[src/rtl/lsu_align_if.sv]
// Execute/memory/write-back signal bundle for lsu_align.
// The slave modport is the LSU; the master modport is its environment.
interface lsu_align_if #(
  parameter int SIZE = 64
);
  localparam int NB = SIZE / 8;

  logic            req_valid;
  logic            req_ready;
  logic            req_write;
  logic [1:0]      req_size;
  logic            req_unsigned;
  logic [SIZE-1:0] addr;
  logic [SIZE-1:0] wdata;

  logic            mem_valid;
  logic            mem_ready;
  logic            mem_write;
  logic [SIZE-1:0] mem_addr;
  logic [SIZE-1:0] mem_wdata;
  logic [NB-1:0]   mem_wstrb;
  logic            mem_rvalid;
  logic [SIZE-1:0] mem_rdata;

  logic            resp_valid;
  logic [SIZE-1:0] resp_data;
  logic            resp_error;

  modport slave (
    input  req_valid, req_write, req_size, req_unsigned, addr, wdata,
    input  mem_ready, mem_rvalid, mem_rdata,
    output req_ready, mem_valid, mem_write, mem_addr, mem_wdata, mem_wstrb,
    output resp_valid, resp_data, resp_error
  );

  modport master (
    output req_valid, req_write, req_size, req_unsigned, addr, wdata,
    output mem_ready, mem_rvalid, mem_rdata,
    input  req_ready, mem_valid, mem_write, mem_addr, mem_wdata, mem_wstrb,
    input  resp_valid, resp_data, resp_error
  );
endinterface

[src/rtl/lsu_align.sv]
// Single-outstanding load/store unit: lane alignment of stores, extraction and extension of loads.
// Define LSU_MISALIGN_TRAP_EN to reject misaligned accesses instead of rounding the offset down.
module lsu_align #(
  parameter int SIZE = 64
) (
  input  logic        clk,
  input  logic        rst_n,
  lsu_align_if.slave  bus
);
  localparam int NB = SIZE / 8;
  localparam int OW = $clog2(NB);

  typedef enum logic [1:0] {IDLE, REQ, WAIT, DONE} state_t;

  state_t          state_reg, state_next;
  logic            req_ready_reg;
  logic            write_reg;
  logic            unsigned_reg;
  logic [1:0]      size_reg;
  logic [OW-1:0]   off_reg;
  logic [SIZE-1:0] maddr_reg;
  logic [SIZE-1:0] mwdata_reg;
  logic [NB-1:0]   wstrb_reg;
  logic [SIZE-1:0] rdata_reg;
  logic            error_reg;

  logic            accept;
  logic            illegal;
  logic            reject;
  logic [OW-1:0]   off;
  logic [OW-1:0]   size_mask;
  logic [OW-1:0]   eff_off;
  logic [NB-1:0]   lane_mask;
  logic [SIZE-1:0] rshift;
  logic [SIZE-1:0] load_ext;
  logic            top_bit;
  logic            fill;

  // req_ready_reg is low for one cycle after reset, so it gates acceptance as well.
  assign accept  = req_ready_reg & bus.req_valid;
  assign off     = bus.addr[OW-1:0];
  assign illegal = (SIZE == 32) && (bus.req_size == 2'b11);

  genvar gi;
  for (gi = 0; gi < OW; gi++) begin : g_size_mask
    assign size_mask[gi] = (gi < int'(bus.req_size));
  end
  for (gi = 0; gi < NB; gi++) begin : g_lane_mask
    assign lane_mask[gi] = (gi < (1 << bus.req_size));
  end

`ifdef LSU_MISALIGN_TRAP_EN
  logic misaligned;
  assign misaligned = |(off & size_mask);
  assign reject     = illegal | misaligned;
  assign eff_off    = off;
`else
  assign reject     = illegal;
  assign eff_off    = off & ~size_mask;
`endif

  assign rshift = bus.mem_rdata >> {off_reg, 3'b000};

  always_comb begin
    case (size_reg)
      2'b00:   top_bit = rshift[7];
      2'b01:   top_bit = rshift[15];
      2'b10:   top_bit = rshift[31];
      default: top_bit = rshift[SIZE-1];
    endcase
  end
  assign fill = top_bit & ~unsigned_reg;

  for (gi = 0; gi < SIZE; gi++) begin : g_load_ext
    assign load_ext[gi] = (gi < (8 << size_reg)) ? rshift[gi] : fill;
  end

  always_comb begin
    state_next     = state_reg;
    bus.mem_valid  = 1'b0;
    bus.resp_valid = 1'b0;
    case (state_reg)
      IDLE: if (accept) state_next = reject ? DONE : REQ;
      REQ: begin
        bus.mem_valid = 1'b1;
        if (bus.mem_ready) state_next = write_reg ? DONE : WAIT;
      end
      WAIT: if (bus.mem_rvalid) state_next = DONE;
      DONE: begin
        bus.resp_valid = 1'b1;
        state_next     = IDLE;
      end
      default: state_next = IDLE;
    endcase
  end

  always_ff @(posedge clk or negedge rst_n) begin
    if (!rst_n) begin
      state_reg     <= IDLE;
      req_ready_reg <= 1'b0;
    end else begin
      state_reg     <= state_next;
      req_ready_reg <= (state_next == IDLE);
    end
  end

  always_ff @(posedge clk or negedge rst_n) begin
    if (!rst_n) begin
      write_reg    <= 1'b0;
      unsigned_reg <= 1'b0;
      size_reg     <= 2'b00;
      off_reg      <= '0;
      maddr_reg    <= '0;
      mwdata_reg   <= '0;
      wstrb_reg    <= '0;
      rdata_reg    <= '0;
      error_reg    <= 1'b0;
    end else if (accept) begin
      write_reg    <= bus.req_write;
      unsigned_reg <= bus.req_unsigned;
      size_reg     <= bus.req_size;
      off_reg      <= eff_off;
      maddr_reg    <= {bus.addr[SIZE-1:OW], {OW{1'b0}}};
      mwdata_reg   <= bus.req_write ? (bus.wdata << {eff_off, 3'b000}) : '0;
      wstrb_reg    <= bus.req_write ? (lane_mask << eff_off) : '0;
      rdata_reg    <= '0;
      error_reg    <= reject;
    end else if (state_reg == WAIT && bus.mem_rvalid) begin
      rdata_reg <= load_ext;
    end
  end

  // Bus and response payloads are forced to zero outside the states that own them.
  assign bus.req_ready  = req_ready_reg;
  assign bus.mem_write  = (state_reg == REQ) & write_reg;
  assign bus.mem_addr   = (state_reg == REQ) ? maddr_reg : '0;
  assign bus.mem_wdata  = (state_reg == REQ) ? mwdata_reg : '0;
  assign bus.mem_wstrb  = (state_reg == REQ) ? wstrb_reg : '0;
  assign bus.resp_data  = (state_reg == DONE) ? rdata_reg : '0;
  assign bus.resp_error = (state_reg == DONE) & error_reg;
endmodule

[src/flat_wrapper.sv]
// flat-port wrapper written by rule: the top's interface ports become plain ports
module lsu_align_flat 
#(
  parameter int SIZE = 64
)
  (clk, rst_n, bus_req_valid, bus_req_write, bus_req_size, bus_req_unsigned, bus_addr, bus_wdata, bus_mem_ready, bus_mem_rvalid, bus_mem_rdata, bus_req_ready, bus_mem_valid, bus_mem_write, bus_mem_addr, bus_mem_wdata, bus_mem_wstrb, bus_resp_valid, bus_resp_data, bus_resp_error);
  lsu_align_if #(.SIZE(SIZE)) bus_i ();
  input  logic clk;
  input  logic rst_n;
  input wire logic [$bits(bus_i.req_valid)-1:0] bus_req_valid;
  input wire logic [$bits(bus_i.req_write)-1:0] bus_req_write;
  input wire logic [$bits(bus_i.req_size)-1:0] bus_req_size;
  input wire logic [$bits(bus_i.req_unsigned)-1:0] bus_req_unsigned;
  input wire logic [$bits(bus_i.addr)-1:0] bus_addr;
  input wire logic [$bits(bus_i.wdata)-1:0] bus_wdata;
  input wire logic [$bits(bus_i.mem_ready)-1:0] bus_mem_ready;
  input wire logic [$bits(bus_i.mem_rvalid)-1:0] bus_mem_rvalid;
  input wire logic [$bits(bus_i.mem_rdata)-1:0] bus_mem_rdata;
  output wire logic [$bits(bus_i.req_ready)-1:0] bus_req_ready;
  output wire logic [$bits(bus_i.mem_valid)-1:0] bus_mem_valid;
  output wire logic [$bits(bus_i.mem_write)-1:0] bus_mem_write;
  output wire logic [$bits(bus_i.mem_addr)-1:0] bus_mem_addr;
  output wire logic [$bits(bus_i.mem_wdata)-1:0] bus_mem_wdata;
  output wire logic [$bits(bus_i.mem_wstrb)-1:0] bus_mem_wstrb;
  output wire logic [$bits(bus_i.resp_valid)-1:0] bus_resp_valid;
  output wire logic [$bits(bus_i.resp_data)-1:0] bus_resp_data;
  output wire logic [$bits(bus_i.resp_error)-1:0] bus_resp_error;
  assign bus_i.req_valid = bus_req_valid;
  assign bus_i.req_write = bus_req_write;
  assign bus_i.req_size = bus_req_size;
  assign bus_i.req_unsigned = bus_req_unsigned;
  assign bus_i.addr = bus_addr;
  assign bus_i.wdata = bus_wdata;
  assign bus_i.mem_ready = bus_mem_ready;
  assign bus_i.mem_rvalid = bus_mem_rvalid;
  assign bus_i.mem_rdata = bus_mem_rdata;
  assign bus_req_ready = bus_i.req_ready;
  assign bus_mem_valid = bus_i.mem_valid;
  assign bus_mem_write = bus_i.mem_write;
  assign bus_mem_addr = bus_i.mem_addr;
  assign bus_mem_wdata = bus_i.mem_wdata;
  assign bus_mem_wstrb = bus_i.mem_wstrb;
  assign bus_resp_valid = bus_i.resp_valid;
  assign bus_resp_data = bus_i.resp_data;
  assign bus_resp_error = bus_i.resp_error;
  lsu_align #(.SIZE(SIZE)) u_core (.clk(clk), .rst_n(rst_n), .bus(bus_i));
endmodule
[config.mk]
export PLATFORM = ihp-sg13g2
export DESIGN_NAME = lsu_align_flat
export DESIGN_NICKNAME = d
export VERILOG_FILES = /design/src/rtl/lsu_align_if.sv /design/src/rtl/lsu_align.sv /design/src/flat_wrapper.sv
export SDC_FILE = /design/constraint.sdc
export NUM_CORES = 1
export LEC_CHECK = 0
export BUFFER_PORTS_ARGS = -buffer_cell sg13g2_buf_1
export CAP_MARGIN = 5
export CORE_MARGIN = 18
export CORE_UTILIZATION = 54
export DETAILED_ROUTE_END_ITERATION = 8
export HOLD_SLACK_MARGIN = 0.06
export PLACE_DENSITY_LB_ADDON = 0.12
export RECOVER_POWER = 100
export SLEW_MARGIN = 20
export SYNTH_ARGS = -nofsm -noshare
export SYNTH_HDL_FRONTEND = slang
export SYNTH_SLANG_ARGS = --single-unit
[constraint.sdc]
create_clock -name clk -period 1.6 [get_ports clk]
set_clock_uncertainty 0.2 [all_clocks]
set_input_delay 0.16 -clock clk [delete_from_list [all_inputs] [get_ports clk]]
set_output_delay 0.16 -clock clk [all_outputs]
set_load 0.05 [all_outputs]
==> impl_metrics.toml, run 1 <==
[grt]
global_route_wire_length_before_repair_mm = 107.1
grt_pass1_vias = 13250
global_route.overflow_total = 0
aggregate_global_route_resource_usage = 0.1606
antenna_found_initial = 0
grt_start_max_net_pins = 9

[die]
initial_utilization = 0.5490
tapCellCount = 0
die-width_um = 243.0
pin_count = 406
dieArea_mm2 = 0.05903
vertical_extent_of_the_die_um = 243.0
num_rows = 54
fp.coreArea_mm2 = 0.04213

[synth]
number_of_synthesized_register_bits = 207
syn-instance-count = 1320
netlist_top_cells_count = "sg13g2_and2_1 (232), sg13g2_dfrbpq_1 (207), sg13g2_o21ai_1 (153)"
synth-xor-area-share = 0
synth.yosys.warnings = 1
post_synth_num_cell_types = 32
postSynth.topFlopCell = "sg13g2_dfrbpq_1"
cell_type_contributing_the_most_total_cell_area_after_synthesis = "sg13g2_dfrbpq_1"
synth_top_cell_area_share = 0.4385
netlist_top_cells_area = "sg13g2_dfrbpq_1 (44%), sg13g2_mux2_1 (11%), sg13g2_and2_1 (9.1%), sg13g2_mux4_1 (7.9%), sg13g2_o21ai_1 (6.0%)"
synthMostInstantiatedCell = "sg13g2_and2_1"
post_synth.cell_area_avg_um2 = 17.52
synth_compound_gate_area_share = 0.1487
post_synth_instance_area_mm2 = 0.02313
synth_comb_area_leader = "multiplexers"
yosysSeqAreaShare = 0.4385
simple_gate_share_of_the_synthesized_area = 0.1595
synth.mux.area_fraction = 0.1936

[sta]
slew-limit-headroom = 0.8617
layout_min_cycle_time_ps = 1630
rsz0062_at_grt = "yes"
max_freq_ghz = 0.6135
timing.final.setup_violations = 6
tightestPinTransition_ps = 346.8
layout_setup_ws_ps = -29.87
number_of_hold_violations_in_the_final_report = 0
pins_over_their_fanout_limit = 0
number_of_max_slew_violations_in_the_final_report = 0
timing.final.crit_share = 1.019

[layout]
post_route_cells_drive_above_1_share = 0.1783
synthToLayoutAreaGrowth_pct = 43.70
multi_input_comb_area_mm2 = 0.01164
layout.filler_cells = 1586
num_antenna_cells = 0
fin_nets = 2219
regArea_mm2 = 0.01015
fin_cells = 2019

[routing]
drt_drc_violations_left = 0
detail_route.iter0.violations = 1214
drtAntennaViolNets = 0
metal4_length_mm = 5.469
drt_pre_antenna_iters = 5
wirelength_mm = 74.61
routedWlPerCell_um = 36.95
detailed_routing_wirelength_on_metal2_mm = 36.98
vias_per_cell = 6.682
num_vias = 13490
route.metal3.wl_mm = 32.12

[clocking]
clkSinkCount = 207
insertion_delay_ps = 300
root_buffer_selected_by_cts = "sg13g2_buf_8"
clk_pin_slew_ps = 30
cts_tree = "done"
max_buffers_root_to_sink = 3
numCtsBuffers = 31
cts-htree-levels = 2

[placed_design]
place_congestion = 0.6016
dp.cells = 1860
post-place-ws_ps = -19.04
dp.final_hpwl_mm = 55.30
numPortBuffers = 401

[worst_setup_path]
crit_path_frequent_cell = "sg13g2_buf_1"
critical_path.startpoint = "bus_addr[0]"
crit_path_max_incr_delay_ps = 370
path_buf_inv = 4
regToRegStartpoint = "u_core.off_reg[1]"
critPathRequiredTime_ps = 1580
endpoint_kind = "flip-flop"
r2r_cells = 7
worstSetupPathType = "in2reg"
list_of_cells_traversed_by_the_critical_path = "dlygate4sd3_1, buf_1, nand2b_1, or2_1, buf_2, buf_1, mux2_1, a22oi_1, o21ai_1"
crit_fanout = 8
cpLargestDelayFamily = "buffers and inverters"
rr_endpoint = "u_core.rdata_reg[24]"
crit_arrival_ps = 1610
reg2reg_setup_slack_ps = 0
worst_setup_path_start_kind = "input pin"
timing.critical_path.slowest_stage_cell = "sg13g2_dlygate4sd3_1"

[hold_path]
min-delay-start = "u_core.mwdata_reg[47]"
worstHoldPathType = "reg2reg"
hold_path_end = "u_core.mwdata_reg[47]"
min_path_cells = 2

[power_and_ir_drop]
pwr-share-clk = 0.170
switch_share = 0.3157
p_sw_mw = 8.028
total_leakage_power_nw = 920.2
comb_power_share = 0.405
cell_internal_power_mw = 17.40
seq_power_share = 0.425
ir_drop_v = 0.03598
power_density_over_cell_area_mw_per_mm2 = 765.2

[run_status]
failed_checks = "setup timing"
outcome = "finished, violations left"

[flow_run]
timing.max_cap.violations = 0
==> how the worst max path moves through the flow <==
stage,end,slack [ps],depth (start not counted)
final,u_core.mwdata_reg[61],-30,9
after global routing,bus_resp_data[22],-60,6
after CTS,bus_mem_addr[39],-0.5,6
after detailed placement,u_core.rdata_reg[6],-20,7
after global placement,u_core.rdata_reg[10],0.4,8
after floorplan,u_core.rdata_reg[32],110,8
==> power by group through the flow <==
stage | clock [mW] | sequential [mW] | combinational [mW]
2_1_floorplan | 0 | 10.4 | 5.92
3_3_place_gp | 0 | 10.7 | 9.51
3_5_place_dp | 0 | 10.7 | 9.69
4_1_cts | 4.27 | 10.7 | 10.0
5_1_grt | 4.49 | 10.9 | 10.9
6_report | 4.33 | 10.8 | 10.3
==> metrics by stage <==
stage          area (µm²)  hold WS, ps  setup TNS (ps)  power, mW  utilization
3_5_place_dp        30000        75.34          -28.98      20.44       0.7121
3_3_place_gp        29990        70.87               0      20.21       0.7118
4_1_cts             33440        61.50         -0.4606      25.03       0.7938
2_1_floorplan       23150        57.01               0      16.33            -
6_report            33240        82.29          -56.61      25.43       0.7889
5_1_grt             33240        77.33           -3580      26.28       0.7889
==> logic make-up after synthesis <==
logic type / Yosys count
buf+inv: 160
flops: 207
simple gates: 425
mux: 194
compound gates: 333
other cells: 1
==> cell type report <==
cell class	instances	share of cell area
clock buffers	33	0.04176
tie cells	4	0.0008735
flip-flops and latches	207	0.3053
inverters	29	0.004749
multi-input cells	952	0.3504
repair buffers	793	0.2968
clock inverters	1	0.0001638
==> repair_timing <==
action / CTS / global route
pin swaps: 1 / 7
endpoints found under the hold margin: 133 / 0
gates resized for setup: 37 / 87
hold buffers: 119 / 0
setup buffers: 0 / 7
setup endpoints to repair: 118 / 222
==> worst register-to-register path: cells and delay by family, from the launching register on <==
family | cells | stage delay (ps)
buf+inv | 2 | 420
simple gates | 1 | 50
flops | 1 | 290
compound gates | 4 | 510
==> per-layer routing <==
layer / up-vias / GRT usage / share of wire
Metal1: 6265 / - / -
Metal2: 6469 / 0.4022 / 0.50
Metal3: 743 / 0.2442 / 0.43
Metal4: 14 / 0.01418 / 0.073
Metal5: - / 0 / 0.00059
==> cells in the final DEF (no fill, tap or decap), types with 28 or more instances in the layout <==
master                count
sg13g2_buf_1            407
sg13g2_and2_1           212
sg13g2_dfrbpq_1         204
sg13g2_buf_8            167
sg13g2_o21ai_1          153
sg13g2_mux2_1           146
sg13g2_dlygate4sd3_1    118
sg13g2_nand2_1           99
sg13g2_buf_2             69
sg13g2_a21oi_1           66
sg13g2_a22oi_1           58
sg13g2_mux4_1            48
sg13g2_buf_4             35
sg13g2_inv_1             30
sg13g2_nor2_1            28
sg13g2_buf_16            28
Power figures use the tool's default switching activity.
==> inputs of run 2 (changes only) <==
--- a/config.mk
+++ b/config.mk
@@ -9,3 +9,2 @@
 export CAP_MARGIN = 5
-export CORE_MARGIN = 18
 export CORE_UTILIZATION = 54
==> constraint.sdc (replaced) <==
create_clock -name clk -period 1.6 [get_ports clk]
set_clock_uncertainty 0.2 [all_clocks]
set_input_delay 0 -clock clk [delete_from_list [all_inputs] [get_ports clk]]
set_output_delay 0 -clock clk [all_outputs]
set_load 0.05 [all_outputs]
==> run 2 against run 1 <==
  * Largest power group unchanged
  * Clock power about the same
  * Die area down 0.82%
  * Combinational power up 4%
  * Final area up 5.0%
  * The flow now finishes without violations
  * Worst setup slack better by 42 ps
  * Non-clock buffer count up 156
==> impl_metrics.toml, run 2 (synthesis gave the netlist of run 1 again) <==
[run_status]
outcome = "completed"

[worst_setup_path]
list_of_cells_traversed_by_the_critical_path = "buf_1, nand2b_1, or2_1, buf_8, buf_8, mux4_1, dlygate4sd3_1, a22oi_1, o21ai_1"
critical_path.startpoint = "bus_req_size[1]"
crit_path_frequent_cell = "sg13g2_buf_8"
worstSetupPathType = "in2reg"
critPathRequiredTime_ps = 1580
worst_setup_path_start_kind = "input pin"
crit_fanout = 8
crit_arrival_ps = 1570
endpoint_kind = "flip-flop"
regToRegStartpoint = "u_core.off_reg[0]"
timing.critical_path.slowest_stage_cell = "sg13g2_dlygate4sd3_1"
crit_path_max_incr_delay_ps = 410
reg2reg_setup_slack_ps = 20

[flow_run]
timing.max_cap.violations = 0

[routing]
drt_pre_antenna_iters = 5
drt_drc_violations_left = 0
drtAntennaViolNets = 0
num_vias = 14820
wirelength_mm = 84.21
routedWlPerCell_um = 38.71
detail_route.iter0.violations = 1716
vias_per_cell = 6.813

[sta]
tightestPinTransition_ps = 315.0
layout_min_cycle_time_ps = 1588
final.hold.worst_slack_ps = 35.05
timing.final.setup_violations = 0
rsz0062_at_grt = "yes"
number_of_hold_violations_in_the_final_report = 0
max_freq_ghz = 0.6299
slew-limit-headroom = 0.8744
pins_over_their_fanout_limit = 0
timing.final.crit_share = 0.9923
number_of_max_slew_violations_in_the_final_report = 0

[power_and_ir_drop]
p_total_mw = 25.87
pwr-share-clk = 0.168
total_leakage_power_nw = 850.9
cell_internal_power_mw = 17.49
switch_share = 0.3237
seq_power_share = 0.420
ir_drop_v = 0.009756
power_density_over_cell_area_mw_per_mm2 = 741.5
comb_power_share = 0.412
p_sw_mw = 8.375

[hold_path]
worstHoldPathType = "in2reg"
min-delay-start = "bus_addr[0]"

[grt]
global_route_wire_length_before_repair_mm = 119.5
global_route.overflow_total = 0
grt_pass1_vias = 14470
antenna_found_initial = 0
aggregate_global_route_resource_usage = 0.1817
grt_start_max_net_pins = 9

[layout]
num_antenna_cells = 0
layout.cells.most_common = "sg13g2_buf_1"
layout_common_cells = "sg13g2_buf_1 (454), sg13g2_dlygate4sd3_1 (273), sg13g2_and2_1 (218), sg13g2_dfrbpq_1 (204), sg13g2_o21ai_1 (153)"
layout.filler_cells = 1400
final_cell_area_mm2 = 0.03489
synthToLayoutAreaGrowth_pct = 50.84
post_route_cells_drive_above_1_share = 0.1453
regArea_mm2 = 0.01015
multi_input_comb_area_mm2 = 0.01167
fin_nets = 2375

[clocking]
root_buffer_selected_by_cts = "sg13g2_buf_8"
max_buffers_root_to_sink = 3
cts-htree-levels = 2
insertion_delay_ps = 300
cts_tree = "done"
clkSinkCount = 207
clk_pin_slew_ps = 30
numCtsBuffers = 31

[die]
vertical_extent_of_the_die_um = 242.0
fp.coreArea_mm2 = 0.04213
pin_count = 406
die-width_um = 242.0
tapCellCount = 0
initial_utilization = 0.5490
dieArea_mm2 = 0.05854
num_rows = 54

[placed_design]
place_area_mm2 = 0.02861
place_congestion = 0.6049
dp.final_hpwl_mm = 55.11
numPortBuffers = 401
run 2: layout make-up:
class,instances,share of cell area
Multi-Input combinational cell,952,0.3346
Inverter,29,0.004525
Clock buffer,33,0.03979
Clock inverter,1,0.0001560
Timing Repair Buffer,949,0.3293
Sequential cell,207,0.2908
Tie cell,4,0.0008322
run 2: per-layer routing:
metal,track usage,routed length [µm],vias to the layer above
Metal5,0,148,-
Metal4,0.03706,9861,15
Metal3,0.2625,34340,1088
Metal2,0.4508,39860,7135
Metal1,-,-,6581
run 2: what timing repair did:
item                                   in CTS  in global routing
setup endpoints to repair                 119                213
gates resized for setup                    22                101
setup buffers                               0                 12
hold buffers                              273                  2
endpoints found under the hold margin     206                  2
pin swaps                                   0                  8
gates cloned                                0                  0
run 2: path summary, 6_finish.rpt:
path | to | cells past startpoint
max in group asynchronous | u_core.rdata_reg[62] | 5
setup / recovery | u_core.mwdata_reg[46] | 9
min in group asynchronous | u_core.mwdata_reg[59] | 3
setup reg to reg | u_core.rdata_reg[17] | 6
hold reg to reg | u_core.mwdata_reg[43] | 2
hold / removal | u_core.wstrb_reg[2] | 5
run 2: worst max-delay path: cells and delay by family:
family | cells | cell delay [ps]
AOI/OAI and AO/OA | 2 | 200
buffers and inverters | 4 | 750
muxes | 1 | 270
and+or+nand+nor | 2 | 340
run 2: metrics by stage:
step | util | setup slack, ps | TNS (ps) | cells
after floorplan | - | 108.1 | 0 | 1323
after global placement | 0.6789 | 59.95 | 0 | 1854
after detailed placement | 0.6791 | 14.99 | 0 | 1855
after CTS | 0.8190 | -37.89 | -384.1 | 2162
after global routing | 0.8280 | -30.35 | -520.6 | 2175
final | 0.8280 | 12.35 | 0 | 2175
run 2: power by group through the flow:
| stage | combinational, mW | sequential (mW) | clock, mW |
|---|---|---|---|
| 2_1_floorplan | 5.92 | 10.4 | 0 |
| 3_5_place_dp | 9.20 | 10.8 | 0 |
| 6_report | 10.7 | 10.9 | 4.34 |
| 4_1_cts | 9.80 | 10.7 | 4.27 |
| 5_1_grt | 11.2 | 11.0 | 4.49 |
| 3_3_place_gp | 9.05 | 10.7 | 0 |
==> inputs of run 3 (changes only) <==
- SETUP_SLACK_MARGIN: not set -> 0.4
==> run 3 against run 2 <==
  * The run now ends with setup timing unresolved
  * Hold slack better by 54 ps
  * Final area is 13% higher
  * Critical path type is now reg2reg
  * Register-to-register slack worse by 150 ps
  * Count of clock-buffer cells in the layout stayed put
  * Maximum frequency is 8.1% lower
  * Cell count is 2.6% higher
  * Critical path depth is 1 lower
  * Flip-flop and latch count stayed put
  * Clock power is 3% higher
==> impl_metrics.toml, run 3 (synthesis gave the netlist of run 1 again) <==
[worst_setup_path]
rr_endpoint = "u_core.rdata_reg[38]"
endpoint_kind = "flip-flop"
crit_arrival_ps = 1700
r2r_cells = 8
critical_path.startpoint = "u_core.size_reg[1]"
reg2reg_setup_slack_ps = -130
worstSetupPathType = "reg2reg"
crit_fanout = 8
worst_setup_path_start_kind = "flip-flop"
critPathCapture = "u_core.rdata_reg[38]"
regToRegStartpoint = "u_core.size_reg[1]"
critPathRequiredTime_ps = 1570

[layout]
synthToLayoutAreaGrowth_pct = 70.98
layout_common_cells = "sg13g2_buf_1 (403), sg13g2_dlygate4sd3_1 (253), sg13g2_buf_8 (250), sg13g2_dfrbpq_1 (204)"
fin_nets = 2431
final_cell_area_mm2 = 0.03954
post_route_cells_drive_above_1_share = 0.2501
num_antenna_cells = 0
multi_input_comb_area_mm2 = 0.01203
layout.cells.most_common = "sg13g2_buf_1"
layout.filler_cells = 659
regArea_mm2 = 0.01015

[sta]
layout_setup_ws_ps = -127.4
number_of_max_slew_violations_in_the_final_report = 0
number_of_hold_violations_in_the_final_report = 0
pins_over_their_fanout_limit = 0
slew-limit-headroom = 0.8686
timing.final.setup_violations = 32
timing.final.crit_share = 1.080
max_freq_ghz = 0.5789
layout_min_cycle_time_ps = 1727
rsz0062_at_grt = "yes"
tightestPinTransition_ps = 329.4

[routing]
drtAntennaViolNets = 0
detail_route.iter0.violations = 2383
routedWlPerCell_um = 48.81
vias_per_cell = 7.754
route.metal3.wl_mm = 40.41
detailed_routing_wirelength_on_metal2_mm = 47.22
wirelength_mm = 108.9
drt_pre_antenna_iters = 5
drt_drc_violations_left = 0
num_vias = 17300
metal4_length_mm = 20.42

[clocking]
cts_tree = "done"
insertion_delay_ps = 310
cts-htree-levels = 2
root_buffer_selected_by_cts = "sg13g2_buf_8"
numCtsBuffers = 31
clk_pin_slew_ps = 30
max_buffers_root_to_sink = 3
clkSinkCount = 207

[die]
pin_count = 406
num_rows = 54
initial_utilization = 0.5490
fp.coreArea_mm2 = 0.04213
die-width_um = 242.0
dieArea_mm2 = 0.05854
vertical_extent_of_the_die_um = 242.0
tapCellCount = 0

[placed_design]
dp.final_hpwl_mm = 52.53
numPortBuffers = 401
post-place-ws_ps = 32.84
place_area_mm2 = 0.02822
place_congestion = 0.6011

[grt]
aggregate_global_route_resource_usage = 0.1971
global_route.overflow_total = 0
grt_pass1_vias = 14960
antenna_found_initial = 0
grt_start_max_net_pins = 9
global_route_wire_length_before_repair_mm = 128.7

[run_status]
outcome = "finished, violations left"
failed_checks = "setup timing"

[power_and_ir_drop]
power_density_over_cell_area_mw_per_mm2 = 766.6
ir_drop_v = 0.03099
p_total_mw = 30.32
total_leakage_power_nw = 806.4

[hold_path]
worstHoldPathType = "reg2reg"

[flow_run]
timing.max_cap.violations = 0
run 3: cell types whose count changed in the layout (fill, tap and decap cells not counted), moves of 20 or more:
cell,before,now
sg13g2_buf_8,116,250
sg13g2_and2_1,218,153
sg13g2_and2_2,14,79
sg13g2_buf_16,28,81
sg13g2_buf_2,91,38
sg13g2_buf_1,454,403
sg13g2_a21oi_1,62,22
sg13g2_a21oi_2,31,71
sg13g2_dlygate4sd3_1,273,253
run 3: final cells by class:
cell class,count,share of cell area
multi-input combinational,952,0.3042
timing repair buffer,1005,0.3989
tie,4,0.0007341
sequential,207,0.2566
inverter,29,0.004359
clock buffer,33,0.03510
clock inverter,1,0.0001376
run 3: metrics by stage:
step | setup TNS [ps] | utilization | hold WS, ps | instances
after CTS | 0 | 0.8947 | -74.83 | 2170
final | -2955 | 0.9386 | 89.45 | 2231
after detailed placement | 0 | 0.6698 | -10.87 | 1843
after floorplan | 0 | - | -103.0 | 1323
after global placement | 0 | 0.6696 | -11.69 | 1842
after global routing | -2937 | 0.9386 | 67.46 | 2231
run 3: worst min path at each step:
stage,start,to,slack [ps],cells after the start
3_3_place_gp,bus_addr[28],u_core.maddr_reg[28],-10,2
5_1_grt,bus_addr[48],u_core.maddr_reg[48],70,3
2_1_floorplan,rst_n,u_core.maddr_reg[10],-100,0
6_report,u_core.mwdata_reg[12],u_core.mwdata_reg[12],90,2
3_5_place_dp,bus_addr[11],u_core.maddr_reg[11],-10,2
4_1_cts,bus_req_valid,u_core.mwdata_reg[31],-70,4
run 3: power breakdown:
part           internal [mW]  total, mW  switching (mW)
clock                   2.76       4.48            1.72
combinational           7.47       14.8            7.33
sequential              9.90       11.0            1.13
total                   20.1       30.3            10.2
run 3: critical path: stages (launching register included):
cell             delay (ps)
sg13g2_dfrbpq_1         230
sg13g2_buf_1            150
sg13g2_nor2b_1          210
sg13g2_nand4_1          270
sg13g2_nand3_1          150
sg13g2_nor3_2            70
sg13g2_buf_8            110
sg13g2_buf_16            90
sg13g2_a21oi_2           90
run 3: timing repair:
action | CTS | global route
resized for setup | 599 | 267
pin swaps | 88 | 37
setup endpoints to repair | 359 | 384
hold buffers | 251 | 3
setup buffers | 42 | 58
endpoints found under the hold margin | 211 | 19
run 3: routing by layer:
metal / vias up / part of all wire / track usage
Metal3: 2116 / 0.37 / 0.2661
Metal5: - / 0.0078 / 0.0001194
Metal1: 6710 / - / -
Metal2: 8314 / 0.43 / 0.5109
Metal4: 159 / 0.19 / 0.04214
